===== src/rtl/tpu_pkg.sv =====
// rtl/tpu_pkg.sv - shared TPU widths, drain FSM states and clog2 helper
package tpu_pkg;

    localparam int BF16_W        = 16;
    localparam int FP8_W         = 8;
    localparam int BF16_SIGN_BIT = BF16_W - 1;

    typedef enum logic [0:0] {
        IDLE   = 1'b0,
        STREAM = 1'b1
    } drain_state_e;

    // Ceiling log2; returns 0 for values <= 1 so callers clamp to a 1-bit minimum.
    function automatic int clog2(input int value);
        int r;
        r = 0;
        for (int i = 0; i < 31; i++) begin
            if ((32'sd1 <<< i) < value) begin
                r = i + 1;
            end
        end
        return r;
    endfunction

endpackage


===== src/rtl/drain_fmt.sv =====
// rtl/drain_fmt.sv - per-word output formatting; ReLU when DRAIN_RELU_EN is defined
module drain_fmt
    import tpu_pkg::*;
(
    input  logic [BF16_W-1:0] word_i,
    output logic [BF16_W-1:0] word_o
);

`ifdef DRAIN_RELU_EN
    // Any negative word, including -0, is clamped to +0.
    always_comb begin
        word_o = word_i;
        if (word_i[BF16_SIGN_BIT]) begin
            word_o = '0;
        end
    end
`else
    // Raw passthrough, bit-exact.
    always_comb begin
        word_o = word_i;
    end
`endif

endmodule


===== src/rtl/systolic_drain.sv =====
// rtl/systolic_drain.sv - snapshots the PE accumulators and streams them row-major (option: DRAIN_RELU_EN)
module systolic_drain
    import tpu_pkg::*;
#(
    parameter  int N      = 2,
    parameter  int DATA_W = 16,
    localparam int RW     = (clog2(N) < 1) ? 1 : clog2(N)
)
(
    input  logic                  clk,
    input  logic                  rst_n,
    input  logic [N*N*DATA_W-1:0] c_flat,
    input  logic                  capture,
    input  logic                  out_ready,
    output logic                  out_valid,
    output logic [DATA_W-1:0]     out_data,
    output logic [RW-1:0]         out_row,
    output logic [RW-1:0]         out_col,
    output logic                  out_last,
    output logic                  busy,
    output logic                  overrun
);

    localparam int            IW       = (clog2(N * N) < 1) ? 1 : clog2(N * N);
    localparam logic [IW-1:0] LAST_IDX = IW'(N * N - 1);

    drain_state_e            state_q, state_d;
    logic [N*N*DATA_W-1:0]   snap_q, snap_d;
    logic [IW-1:0]           idx_q, idx_d;
    logic                    overrun_q, overrun_d;

    logic                    streaming;
    logic                    is_last;
    logic                    fire;
    logic [DATA_W-1:0]       word_raw;
    logic [DATA_W-1:0]       word_fmt;

    assign streaming = (state_q == STREAM);
    assign is_last   = (idx_q == LAST_IDX);
    assign fire      = streaming && out_ready;
    assign word_raw  = snap_q[int'(idx_q) * DATA_W +: DATA_W];

    drain_fmt u_fmt (
        .word_i (word_raw),
        .word_o (word_fmt)
    );

    // State, snapshot, index and sticky overrun registers.
    always_ff @(posedge clk) begin
        if (!rst_n) begin
            state_q   <= IDLE;
            snap_q    <= '0;
            idx_q     <= '0;
            overrun_q <= 1'b0;
        end else begin
            state_q   <= state_d;
            snap_q    <= snap_d;
            idx_q     <= idx_d;
            overrun_q <= overrun_d;
        end
    end

    // Next-state: capture from IDLE or on the final handshake; otherwise advance on handshakes.
    always_comb begin
        state_d   = state_q;
        snap_d    = snap_q;
        idx_d     = idx_q;
        overrun_d = overrun_q;
        unique case (state_q)
            IDLE: begin
                if (capture) begin
                    snap_d  = c_flat;
                    idx_d   = '0;
                    state_d = STREAM;
                end
            end
            STREAM: begin
                if (fire && is_last) begin
                    if (capture) begin
                        snap_d = c_flat;
                        idx_d  = '0;
                    end else begin
                        idx_d   = '0;
                        state_d = IDLE;
                    end
                end else begin
                    if (fire) begin
                        idx_d = idx_q + 1'b1;
                    end
                    if (capture) begin
                        overrun_d = 1'b1;
                    end
                end
            end
            default: begin
                state_d = IDLE;
            end
        endcase
    end

    // Outputs come only from registered state; word fields are zero while idle.
    always_comb begin
        out_valid = streaming;
        busy      = streaming;
        overrun   = overrun_q;
        out_data  = '0;
        out_row   = '0;
        out_col   = '0;
        out_last  = 1'b0;
        if (streaming) begin
            out_data = word_fmt;
            out_row  = RW'(int'(idx_q) / N);
            out_col  = RW'(int'(idx_q) % N);
            out_last = is_last;
        end
    end

endmodule


===== config.mk =====
export PLATFORM = ihp-sg13g2
export DESIGN_NAME = systolic_drain
export DESIGN_NICKNAME = d
export VERILOG_FILES = /design/src/rtl/tpu_pkg.sv /design/src/rtl/drain_fmt.sv /design/src/rtl/systolic_drain.sv
export SDC_FILE = /design/constraint.sdc
export NUM_CORES = 1
export LEC_CHECK = 0
export CORE_MARGIN = 30
export CORE_UTILIZATION = 40
export CTS_CLUSTER_DIAMETER = 120
export CTS_CLUSTER_SIZE = 5
export DETAILED_ROUTE_END_ITERATION = 10
export DONT_BUFFER_PORTS = 1
export GPL_ROUTABILITY_DRIVEN = 0
export HOLD_SLACK_MARGIN = 0.06
export PLACE_DENSITY = 0.62
export SLEW_MARGIN = 20
export SYNTH_ARGS = -nofsm -noshare
export SYNTH_HDL_FRONTEND = slang
export SYNTH_SLANG_ARGS = --single-unit

===== constraint.sdc =====
create_clock -name clk -period 0.9 [get_ports clk]
set_input_delay 0.09 -clock clk [delete_from_list [all_inputs] [get_ports clk]]
set_output_delay 0.09 -clock clk [all_outputs]
set_load 0.05 [all_outputs]

==> results.cfg, run 1 <==
[status]
status = finished, violations left
violations = fanout limit, setup timing

[sta]
finalCritPeriodShare = 1.30
grt_setup_unrepaired = true
fanout_violations = 2
fmax_mhz = 852
slew_headroom = 0.873
fin_skew_ns = 0.00352
hold_viol_final = 0
worstMarginPinSlew_ns = 0.317
finalSetupViolations = 83
layout_min_cycle_time_ns = 1.17
slew_violations = 0
layout_setup_ws_ns = -0.273

[die]
dieHeight_um = 193
start_util = 0.404
nWellTaps = 0
io_pins = 90
dieArea_mm2 = 0.0374
die_w_um = 193
rows = 35
coreArea_mm2 = 0.0176

[global_route]
grt_pass1_wl_mm = 21.9
grt_max_degree = 130
groute.usage.overall = 0.0532
grt_remaining_overflow = 0
grt_pass1_vias = 3057
antenna_found_initial = 0

[synthesis]
synth_mux_area_frac = 0.249
synthXorXnorAreaFrac = 0
synth_compound_gate_area_share = 0.00995
ys_ff_latch = 68
synth_area_per_cell_um2 = 20.6
synthSimpleGateAreaFrac = 0.198
syn_area_mm2 = 0.00711
synth_comb_area_leader = multiplexers
ys_types = 20
ys_seq_area_frac = 0.469
syn_inst = 345
synth_warnings = 1

[clocking]
numClockSinks = 68
clk_latency_ns = 0.33
cts_tree = built
numCtsBuffers = 17
clk_pin_slew_worst_paths_ns = 0.03
root_buffer = buf_4
clockBufferDepth = 2
h-tree-depth = 4

[setup_path]
r2r_cells = 5
critPathMaxFanout = 8
rr_startpoint = idx_q[0]$_SDFFE_PN0P_
cp.arrival_ns = 1.08
critical_path_buf_inv_count = 2
crit_path_cell_trace = buf_8 -> buf_16 -> mux4_1 -> and2_2
rrSetupSlack_ns = -0.12
cp_slowest_stage_delay_ns = 0.21
crit_path_end_kind = output pin
required_ns = 0.81
worstSetupPathType = flop to output pin
cp-start-kind = flop
cp_top_family = flip-flops
critPathSlowestCell = dfrbpq_2
r2r-end = snap_q[5]$_SDFFE_PN0P_

[pwr]
p_leak_uw = 0.553
clock_power_share = 0.291
netSwitchingPower_uw = 1260
seqPwrFrac = 0.565
powerDensity_mw_per_mm2 = 737
p_comb_frac = 0.144
vdd_ir_drop_max_uv = 12300
internal_power_uw = 6460
switching_share = 0.163
power_uw = 7730

[routing]
routed_wl_mm = 14.7
wire_per_inst_um = 26.2
drt_pass1_iterations = 4
wl_metal3_mm = 5.95
vias = 2791
metal2Wirelength_mm = 8.75
wl_metal4_um = 30
drc = 0
drt_iter0_drc = 90
ant_nets = 0
routed_via_density = 4.97

[job]
drv_cap = 0

[place]
dp.cells = 415
io_buffers = 0
dp_hpwl_mm = 10.1

[layout]
fin_cells = 562
syn_to_final_growth_pct = 47.5
diodes = 0
drive_gt1_frac = 0.125
final_common_cell = and2_1
nNetsFinal = 620
layout_common_cells = 128 x and2_1, 112 x dlygate4sd3_1, 68 x tiehi, 66 x dfrbpq_1, 64 x mux2_1

[hold_path]
min_path_cells = 2
hp-class = primary input to flop
hold_end = snap_q[11]$_SDFFE_PN0P_
hp-start = rst_n
[state kept, by name, summed over array words and instances (netlist names)]
| signal | cells |
|---|---|
| snap_q | 64 |
| idx_q | 2 |
| busy | 1 |
| overrun | 1 |
[kinds of logic (layout without fill, tap and decap cells)]
family | count (synthesis) | count (layout)
AO/OA/AOI/OAI | 7 | 7
buffers and inverters | 34 | 184
flip-flops | 68 | 68
multiplexers | 80 | 80
other | 1 | 68
AND/OR/NAND/NOR | 155 | 155
[worst max-delay path by stage]
stage,startpoint,to,slack (ns),depth (start not counted)
final,idx_q[0]$_SDFFE_PN0P_,out_data[1],-0.27,4
after global routing,idx_q[0]$_SDFFE_PN0P_,out_data[14],-0.33,4
after CTS,idx_q[0]$_SDFFE_PN0P_,out_data[14],-0.30,4
after detailed placement,idx_q[1]$_SDFFE_PN0P_,out_data[10],-0.06,4
after global placement,idx_q[1]$_SDFFE_PN0P_,out_data[10],-0.07,4
after floorplan,idx_q[0]$_SDFFE_PN0P_,snap_q[0]$_SDFFE_PN0P_,-0.03,6
[cell usage after synthesis]
library cell,instances,area [µm²]
a21oi_1,4,36.3
a21oi_2,1,14.5
a22oi_1,1,10.8
and2_1,147,1330
buf_1,16,116
buf_16,6,272
buf_2,6,54.4
buf_4,1,14.5
buf_8,2,47.2
dfrbpq_1,68,3330
inv_1,3,16.3
mux2_1,64,1160
mux4_1,16,610
nand2_1,1,7.26
nand3_1,2,18.1
nand3b_1,2,25.4
nor2_1,2,14.5
nor2b_1,1,9.07
o21ai_1,1,9.07
tiehi,1,7.26
[stage by stage]
step / worst slack [ns] / instance area, µm² / setup TNS, ns / hold slack [ns] / util
floorplan: -0.0341 / 7640 / -2.17 / 0.185 / -
global placement: -0.0739 / 7570 / -1.72 / 0.192 / 0.430
detailed placement: -0.0568 / 7570 / -2.17 / 0.193 / 0.430
CTS: -0.303 / 10300 / -10.06 / -0.0448 / 0.583
global route: -0.335 / 10500 / -16.05 / 0.0903 / 0.596
finish: -0.273 / 10500 / -10.82 / 0.00986 / 0.596
[what timing repair did]
action	in CTS	in global routing
setup endpoints to repair	78	86
setup buffers	4	2
pin swaps	9	3
hold endpoints to repair	68	23
resized for setup	49	5
hold buffers	102	10
[final cells by class]
class / instances / area, µm²
Fill cell: 870 / 7100
Sequential cell: 68 / 3330
Multi-Input combinational cell: 242 / 3290
Timing Repair Buffer: 152 / 2900
Tie cell: 68 / 494
Clock buffer: 17 / 392
Clock inverter: 12 / 65.3
Inverter: 3 / 16.3
[power groups by stage]
stage | Combinational (µW) | Clock [µW] | Sequential (µW)
after global routing | 1180 | 2430 | 4380
after CTS | 1060 | 2320 | 4370
final | 1110 | 2250 | 4370
after global placement | 642 | 0 | 4400
after detailed placement | 650 | 0 | 4410
after floorplan | 627 | 0 | 4390
[per-layer routing]
layer,GRT usage,share of wire,up-vias
Metal3,0.0792,0.40,12
Metal2,0.140,0.59,1199
Metal1,-,-,1580
Metal4,0,0.0020,0
Metal5,0,0,-
No activity file was read; power rests on OpenSTA's default activity.
==> inputs of run 2 (changes only) <==
==> constraint.sdc (replaced) <==
create_clock -name clk -period 1.05 [get_ports clk]
set_input_delay 0.105 -clock clk [delete_from_list [all_inputs] [get_ports clk]]
set_output_delay 0.105 -clock clk [all_outputs]
set_load 0.05 [all_outputs]
==> results.cfg, run 2 (synthesis results as in run 1) <==
[layout]
layout_common_cells = 134 x and2_1, 127 x dlygate4sd3_1, 68 x tiehi, 65 x dfrbpq_1, 64 x mux2_1
top_regs = snap_q x64, idx_q x2
largest-register = snap_q
final_common_cell = and2_1
utilization = 0.594
nNetsFinal = 636
syn_to_final_growth_pct = 46.9
fill_cells = 881
fin_cells = 578
drive_gt1_frac = 0.112
diodes = 0
largest_reg_flops = 64

[sta]
hold_viol_final = 0
finalSetupViolations = 17
holdWs_ns = 0.0251
slew_headroom = 0.745
layout_min_cycle_time_ns = 1.23
layout_setup_ws_ns = -0.179
fanout_violations = 2
fin_skew_ns = 0.00382
grt_setup_unrepaired = true
worstMarginPinSlew_ns = 0.640
fmax_mhz = 814
finalCritPeriodShare = 1.17
slew_violations = 0

[pwr]
vdd_ir_drop_max_uv = 8490
p_comb_frac = 0.139
powerDensity_mw_per_mm2 = 633
power_uw = 6610
clock_power_share = 0.295
internal_power_uw = 5510
p_leak_uw = 0.549
netSwitchingPower_uw = 1100
seqPwrFrac = 0.566
switching_share = 0.167

[die]
nWellTaps = 0
coreArea_mm2 = 0.0176
start_util = 0.404
io_pins = 90
die_w_um = 193
rows = 35
dieArea_mm2 = 0.0374
dieHeight_um = 193

[global_route]
grt_pass1_wl_mm = 21.9
grt_pass1_vias = 3059
grt_max_degree = 130
grt_remaining_overflow = 0
groute.usage.overall = 0.0543
antenna_found_initial = 0

[routing]
routed_wl_mm = 15.4
vias = 2894
ant_nets = 0
drt_pass1_iterations = 4
drc = 0
routed_via_density = 5.01
drt_iter0_drc = 138
wire_per_inst_um = 26.6

[setup_path]
critPathMaxFanout = 5
r2r_cells = 5
crit_path_end_kind = output pin
cp_slowest_stage_delay_ns = 0.22
worstSetupPathType = flop to output pin
cp.arrival_ns = 1.12
crit_path_cell_trace = buf_8 -> buf_16 -> mux4_1 -> and2_1 -> buf_8
required_ns = 0.94
crit_top_cell = buf_8
cp-start-kind = flop
critPathSlowestCell = mux4_1

[hold_path]
hp-class = primary input to flop
min_path_cells = 2

[clocking]
clk_latency_ns = 0.34
clk_pin_slew_worst_paths_ns = 0.03
root_buffer = buf_4
numCtsBuffers = 17
cts_tree = built
h-tree-depth = 4
numClockSinks = 68
clockBufferDepth = 2

[status]
status = finished, violations left
violations = fanout limit, setup timing

[place]
io_buffers = 0
dp.cells = 414
dp_hpwl_mm = 10.0

[job]
drv_cap = 0
==> run 2: cell types whose count changed in the layout (fill, tap and decap cells not counted), sizes merged <==
cell,delta
buf,+1
dlygate4sd3,+15
==> run 2: area by class of cell <==
class / count / area, µm² / area share
Timing Repair Buffer: 168 / 2860 / 0.274
Inverter: 3 / 16.3 / 0.00156
Multi-Input combinational cell: 242 / 3270 / 0.313
Sequential cell: 68 / 3340 / 0.320
Clock buffer: 17 / 392 / 0.0375
Clock inverter: 12 / 65.3 / 0.00626
Tie cell: 68 / 494 / 0.0473
==> run 2: path summary, 6_finish.rpt <==
check | slack [ns] | start | to
worst max-delay path | -0.18 | idx_q[0]$_SDFFE_PN0P_ | out_data[7]
worst min-delay path | 0.03 | rst_n | snap_q[35]$_SDFFE_PN0P_
worst max register to register | 0.05 | idx_q[1]$_SDFFE_PN0P_ | snap_q[61]$_SDFFE_PN0P_
worst min register to register | 0.29 | overrun$_SDFFE_PN0P_ | overrun$_SDFFE_PN0P_
==> run 2: per-layer routing <==
| metal | wire length, µm | GRT usage |
|---|---|---|
| Metal5 | 0 | 0 |
| Metal4 | 48 | 0 |
| Metal3 | 6320 | 0.0818 |
| Metal2 | 9000 | 0.142 |
==> run 2: metrics by stage <==
stage	area, µm²	TNS (ns)	setup slack (ns)
global route	10400	-5.11	-0.235
CTS	9850	-2.63	-0.173
detailed placement	7590	0	0.00820
floorplan	7620	0	0.0838
global placement	7590	0	0.0427
finish	10400	-2.36	-0.179
==> run 2: timing repair <==
| item | CTS | global route |
|---|---|---|
| setup buffers | 0 | 8 |
| hold buffers | 101 | 26 |
| endpoints found under the hold margin | 68 | 41 |
| pin swaps | 1 | 2 |
| gates resized for setup | 23 | 12 |
| setup endpoints to repair | 27 | 52 |
==> run 2: power by group through the flow <==
stage / clock network [µW] / registers, µW / logic (µW)
2_1_floorplan: 0 / 3760 / 535
3_3_place_gp: 0 / 3770 / 542
3_5_place_dp: 0 / 3780 / 550
4_1_cts: 2000 / 3740 / 806
5_1_grt: 2100 / 3750 / 982
6_report: 1950 / 3740 / 919
==> run 2: worst max-delay path, delay by kind of cell, from the launching register on <==
| kind | cells | cell delay, ns |
|---|---|---|
| and+or+nand+nor | 1 | 0.11 |
| DFF | 1 | 0.20 |
| buffers and inverters | 3 | 0.27 |
| muxes | 1 | 0.22 |
==> inputs of run 3 (changes only) <==
--- a/config.mk
+++ b/config.mk
@@ -7,6 +7,7 @@
 export LEC_CHECK = 0
 export CORE_MARGIN = 30
 export CORE_UTILIZATION = 40
+export CTS_BUF_LIST = sg13g2_buf_16
 export CTS_CLUSTER_DIAMETER = 120
 export CTS_CLUSTER_SIZE = 5
 export DETAILED_ROUTE_END_ITERATION = 10
==> results.cfg, run 3 (synthesis results as in run 1) <==
[status]
status = finished, violations left
violations = fanout limit, setup timing

[setup_path]
rrSetupSlack_ns = 0.05
crit_path_cell_trace = buf_8 -> buf_16 -> mux4_1 -> and2_1 -> buf_8
required_ns = 0.94
crit_path_start = idx_q[0]$_SDFFE_PN0P_
critPathSlowestCell = mux4_1
cp-start-kind = flop
r2r-end = snap_q[59]$_SDFFE_PN0P_
cp_slowest_stage_delay_ns = 0.21
critPathMaxFanout = 7
rr_startpoint = idx_q[1]$_SDFFE_PN0P_
cp.arrival_ns = 0.97
crit_end = out_data[15]
cp.depth = 5
cp_top_family = buffers and inverters
crit_top_cell = buf_8
critical_path_buf_inv_count = 3
r2r_cells = 5
crit_path_end_kind = output pin
worstSetupPathType = flop to output pin

[layout]
drive_gt1_frac = 0.139
largest-register = snap_q
layout_common_cells = 135 x and2_1, 68 x tiehi, 65 x dfrbpq_1, 64 x mux2_1, 19 x buf_16
utilization = 0.493
final_common_cell = and2_1
fill_cells = 1007
nNetsFinal = 510
diodes = 0
syn_to_final_growth_pct = 22.0
largest_reg_flops = 64
top_regs = snap_q x64, idx_q x2

[clocking]
h-tree-depth = 4
numClockSinks = 68
numCtsBuffers = 17
root_buffer = buf_16
clockBufferDepth = 2
clk_latency_ns = 0.21
cts_tree = built
clk_pin_slew_worst_paths_ns = 0.02

[routing]
drt_iter0_drc = 105
routed_wl_mm = 13.4
ant_nets = 0
vias = 2389
wire_per_inst_um = 29.5
routed_via_density = 5.29
drc = 0
drt_pass1_iterations = 4

[global_route]
antenna_found_initial = 0
grt_pass1_vias = 2723
grt_remaining_overflow = 0
grt_max_degree = 130
grt_pass1_wl_mm = 19.6
groute.usage.overall = 0.0490

[pwr]
vdd_ir_drop_max_uv = 9770
powerDensity_mw_per_mm2 = 883
power_uw = 7650
p_leak_uw = 0.619

[sta]
fmax_mhz = 934
grt_setup_unrepaired = true
hold_viol_final = 0
fanout_violations = 1
finalCritPeriodShare = 1.02
slew_violations = 0
fin_skew_ns = 0.00412
layout_min_cycle_time_ns = 1.07
worstMarginPinSlew_ns = 0.425
slew_headroom = 0.830
finalSetupViolations = 14
layout_setup_ws_ns = -0.0204

[die]
dieHeight_um = 193
nWellTaps = 0
coreArea_mm2 = 0.0176
start_util = 0.404
io_pins = 90
dieArea_mm2 = 0.0374
rows = 35
die_w_um = 193

[job]
drv_cap = 0

[place]
io_buffers = 0
dp_hpwl_mm = 10.0

[hold_path]
hp-class = primary input to flop
==> run 3: changes by cell type in the layout (fill, tap and decap cells not counted) <==
cell,delta
buf_8,-17
and2_1,+1
and2_2,-1
buf_16,+15
dlygate4sd3_1,-125
buf_4,-3
buf_2,+4
==> run 3: worst min-delay path by stage <==
stage | start | end | cells after the start
6_report | rst_n | overrun$_SDFFE_PN0P_ | 2
5_1_grt | c_flat[46] | snap_q[46]$_SDFFE_PN0P_ | 2
4_1_cts | c_flat[36] | snap_q[36]$_SDFFE_PN0P_ | 2
3_5_place_dp | capture | busy$_SDFF_PN0_ | 2
3_3_place_gp | capture | busy$_SDFF_PN0_ | 2
2_1_floorplan | capture | busy$_SDFF_PN0_ | 2
==> run 3: metal layers <==
layer	up-vias	track usage	routed length [µm]	part of all wire
Metal5	-	0	0	0
Metal3	12	0.0806	5980	0.45
Metal4	0	0	65	0.0049
Metal1	1354	-	-	-
Metal2	1023	0.119	7310	0.55
==> run 3: area by class of cell <==
type | count | area [µm²] | area share
clock buffers | 17 | 771 | 0.0889
flip-flops and latches | 68 | 3340 | 0.385
clock inverters | 12 | 65.3 | 0.00753
inverters | 3 | 16.3 | 0.00188
repair buffers | 42 | 717 | 0.0827
multi-input cells | 242 | 3270 | 0.377
tie cells | 68 | 494 | 0.0569
==> run 3: stage by stage <==
step,instances,cell area (µm²),hold slack [ns],setup TNS [ns],setup slack [ns]
6_report,452,8670,0.0498,-0.134,-0.0204
5_1_grt,452,8670,0.0680,-0.934,-0.0846
3_3_place_gp,414,7590,0.205,0,0.0427
3_5_place_dp,414,7590,0.213,0,0.00820
2_1_floorplan,412,7620,0.200,0,0.0838
4_1_cts,445,8590,0.0650,-0.505,-0.0456
==> run 3: power breakdown <==
| group | total, µW | switching (µW) | internal (µW) |
|---|---|---|---|
| clock | 3310 | 943 | 2370 |
| combinational | 593 | 231 | 363 |
| sequential | 3750 | 49.1 | 3700 |
==> run 3: timing repair <==
action	CTS	global route
gates resized for setup	19	6
pin swaps	1	2
hold buffers	2	0
setup buffers	0	7
endpoints found under the hold margin	4	0
endpoints found under the setup margin	26	42
==> run 3: worst reg2reg max path, delay by kind of cell, from the launching register on <==
| family | cells | stage delay, ns |
|---|---|---|
| AOI/OAI and AO/OA | 1 | 0.17 |
| DFF | 1 | 0.19 |
| and+or+nand+nor | 1 | 0.12 |
| buffers and inverters | 2 | 0.24 |
| muxes | 1 | 0.16 |
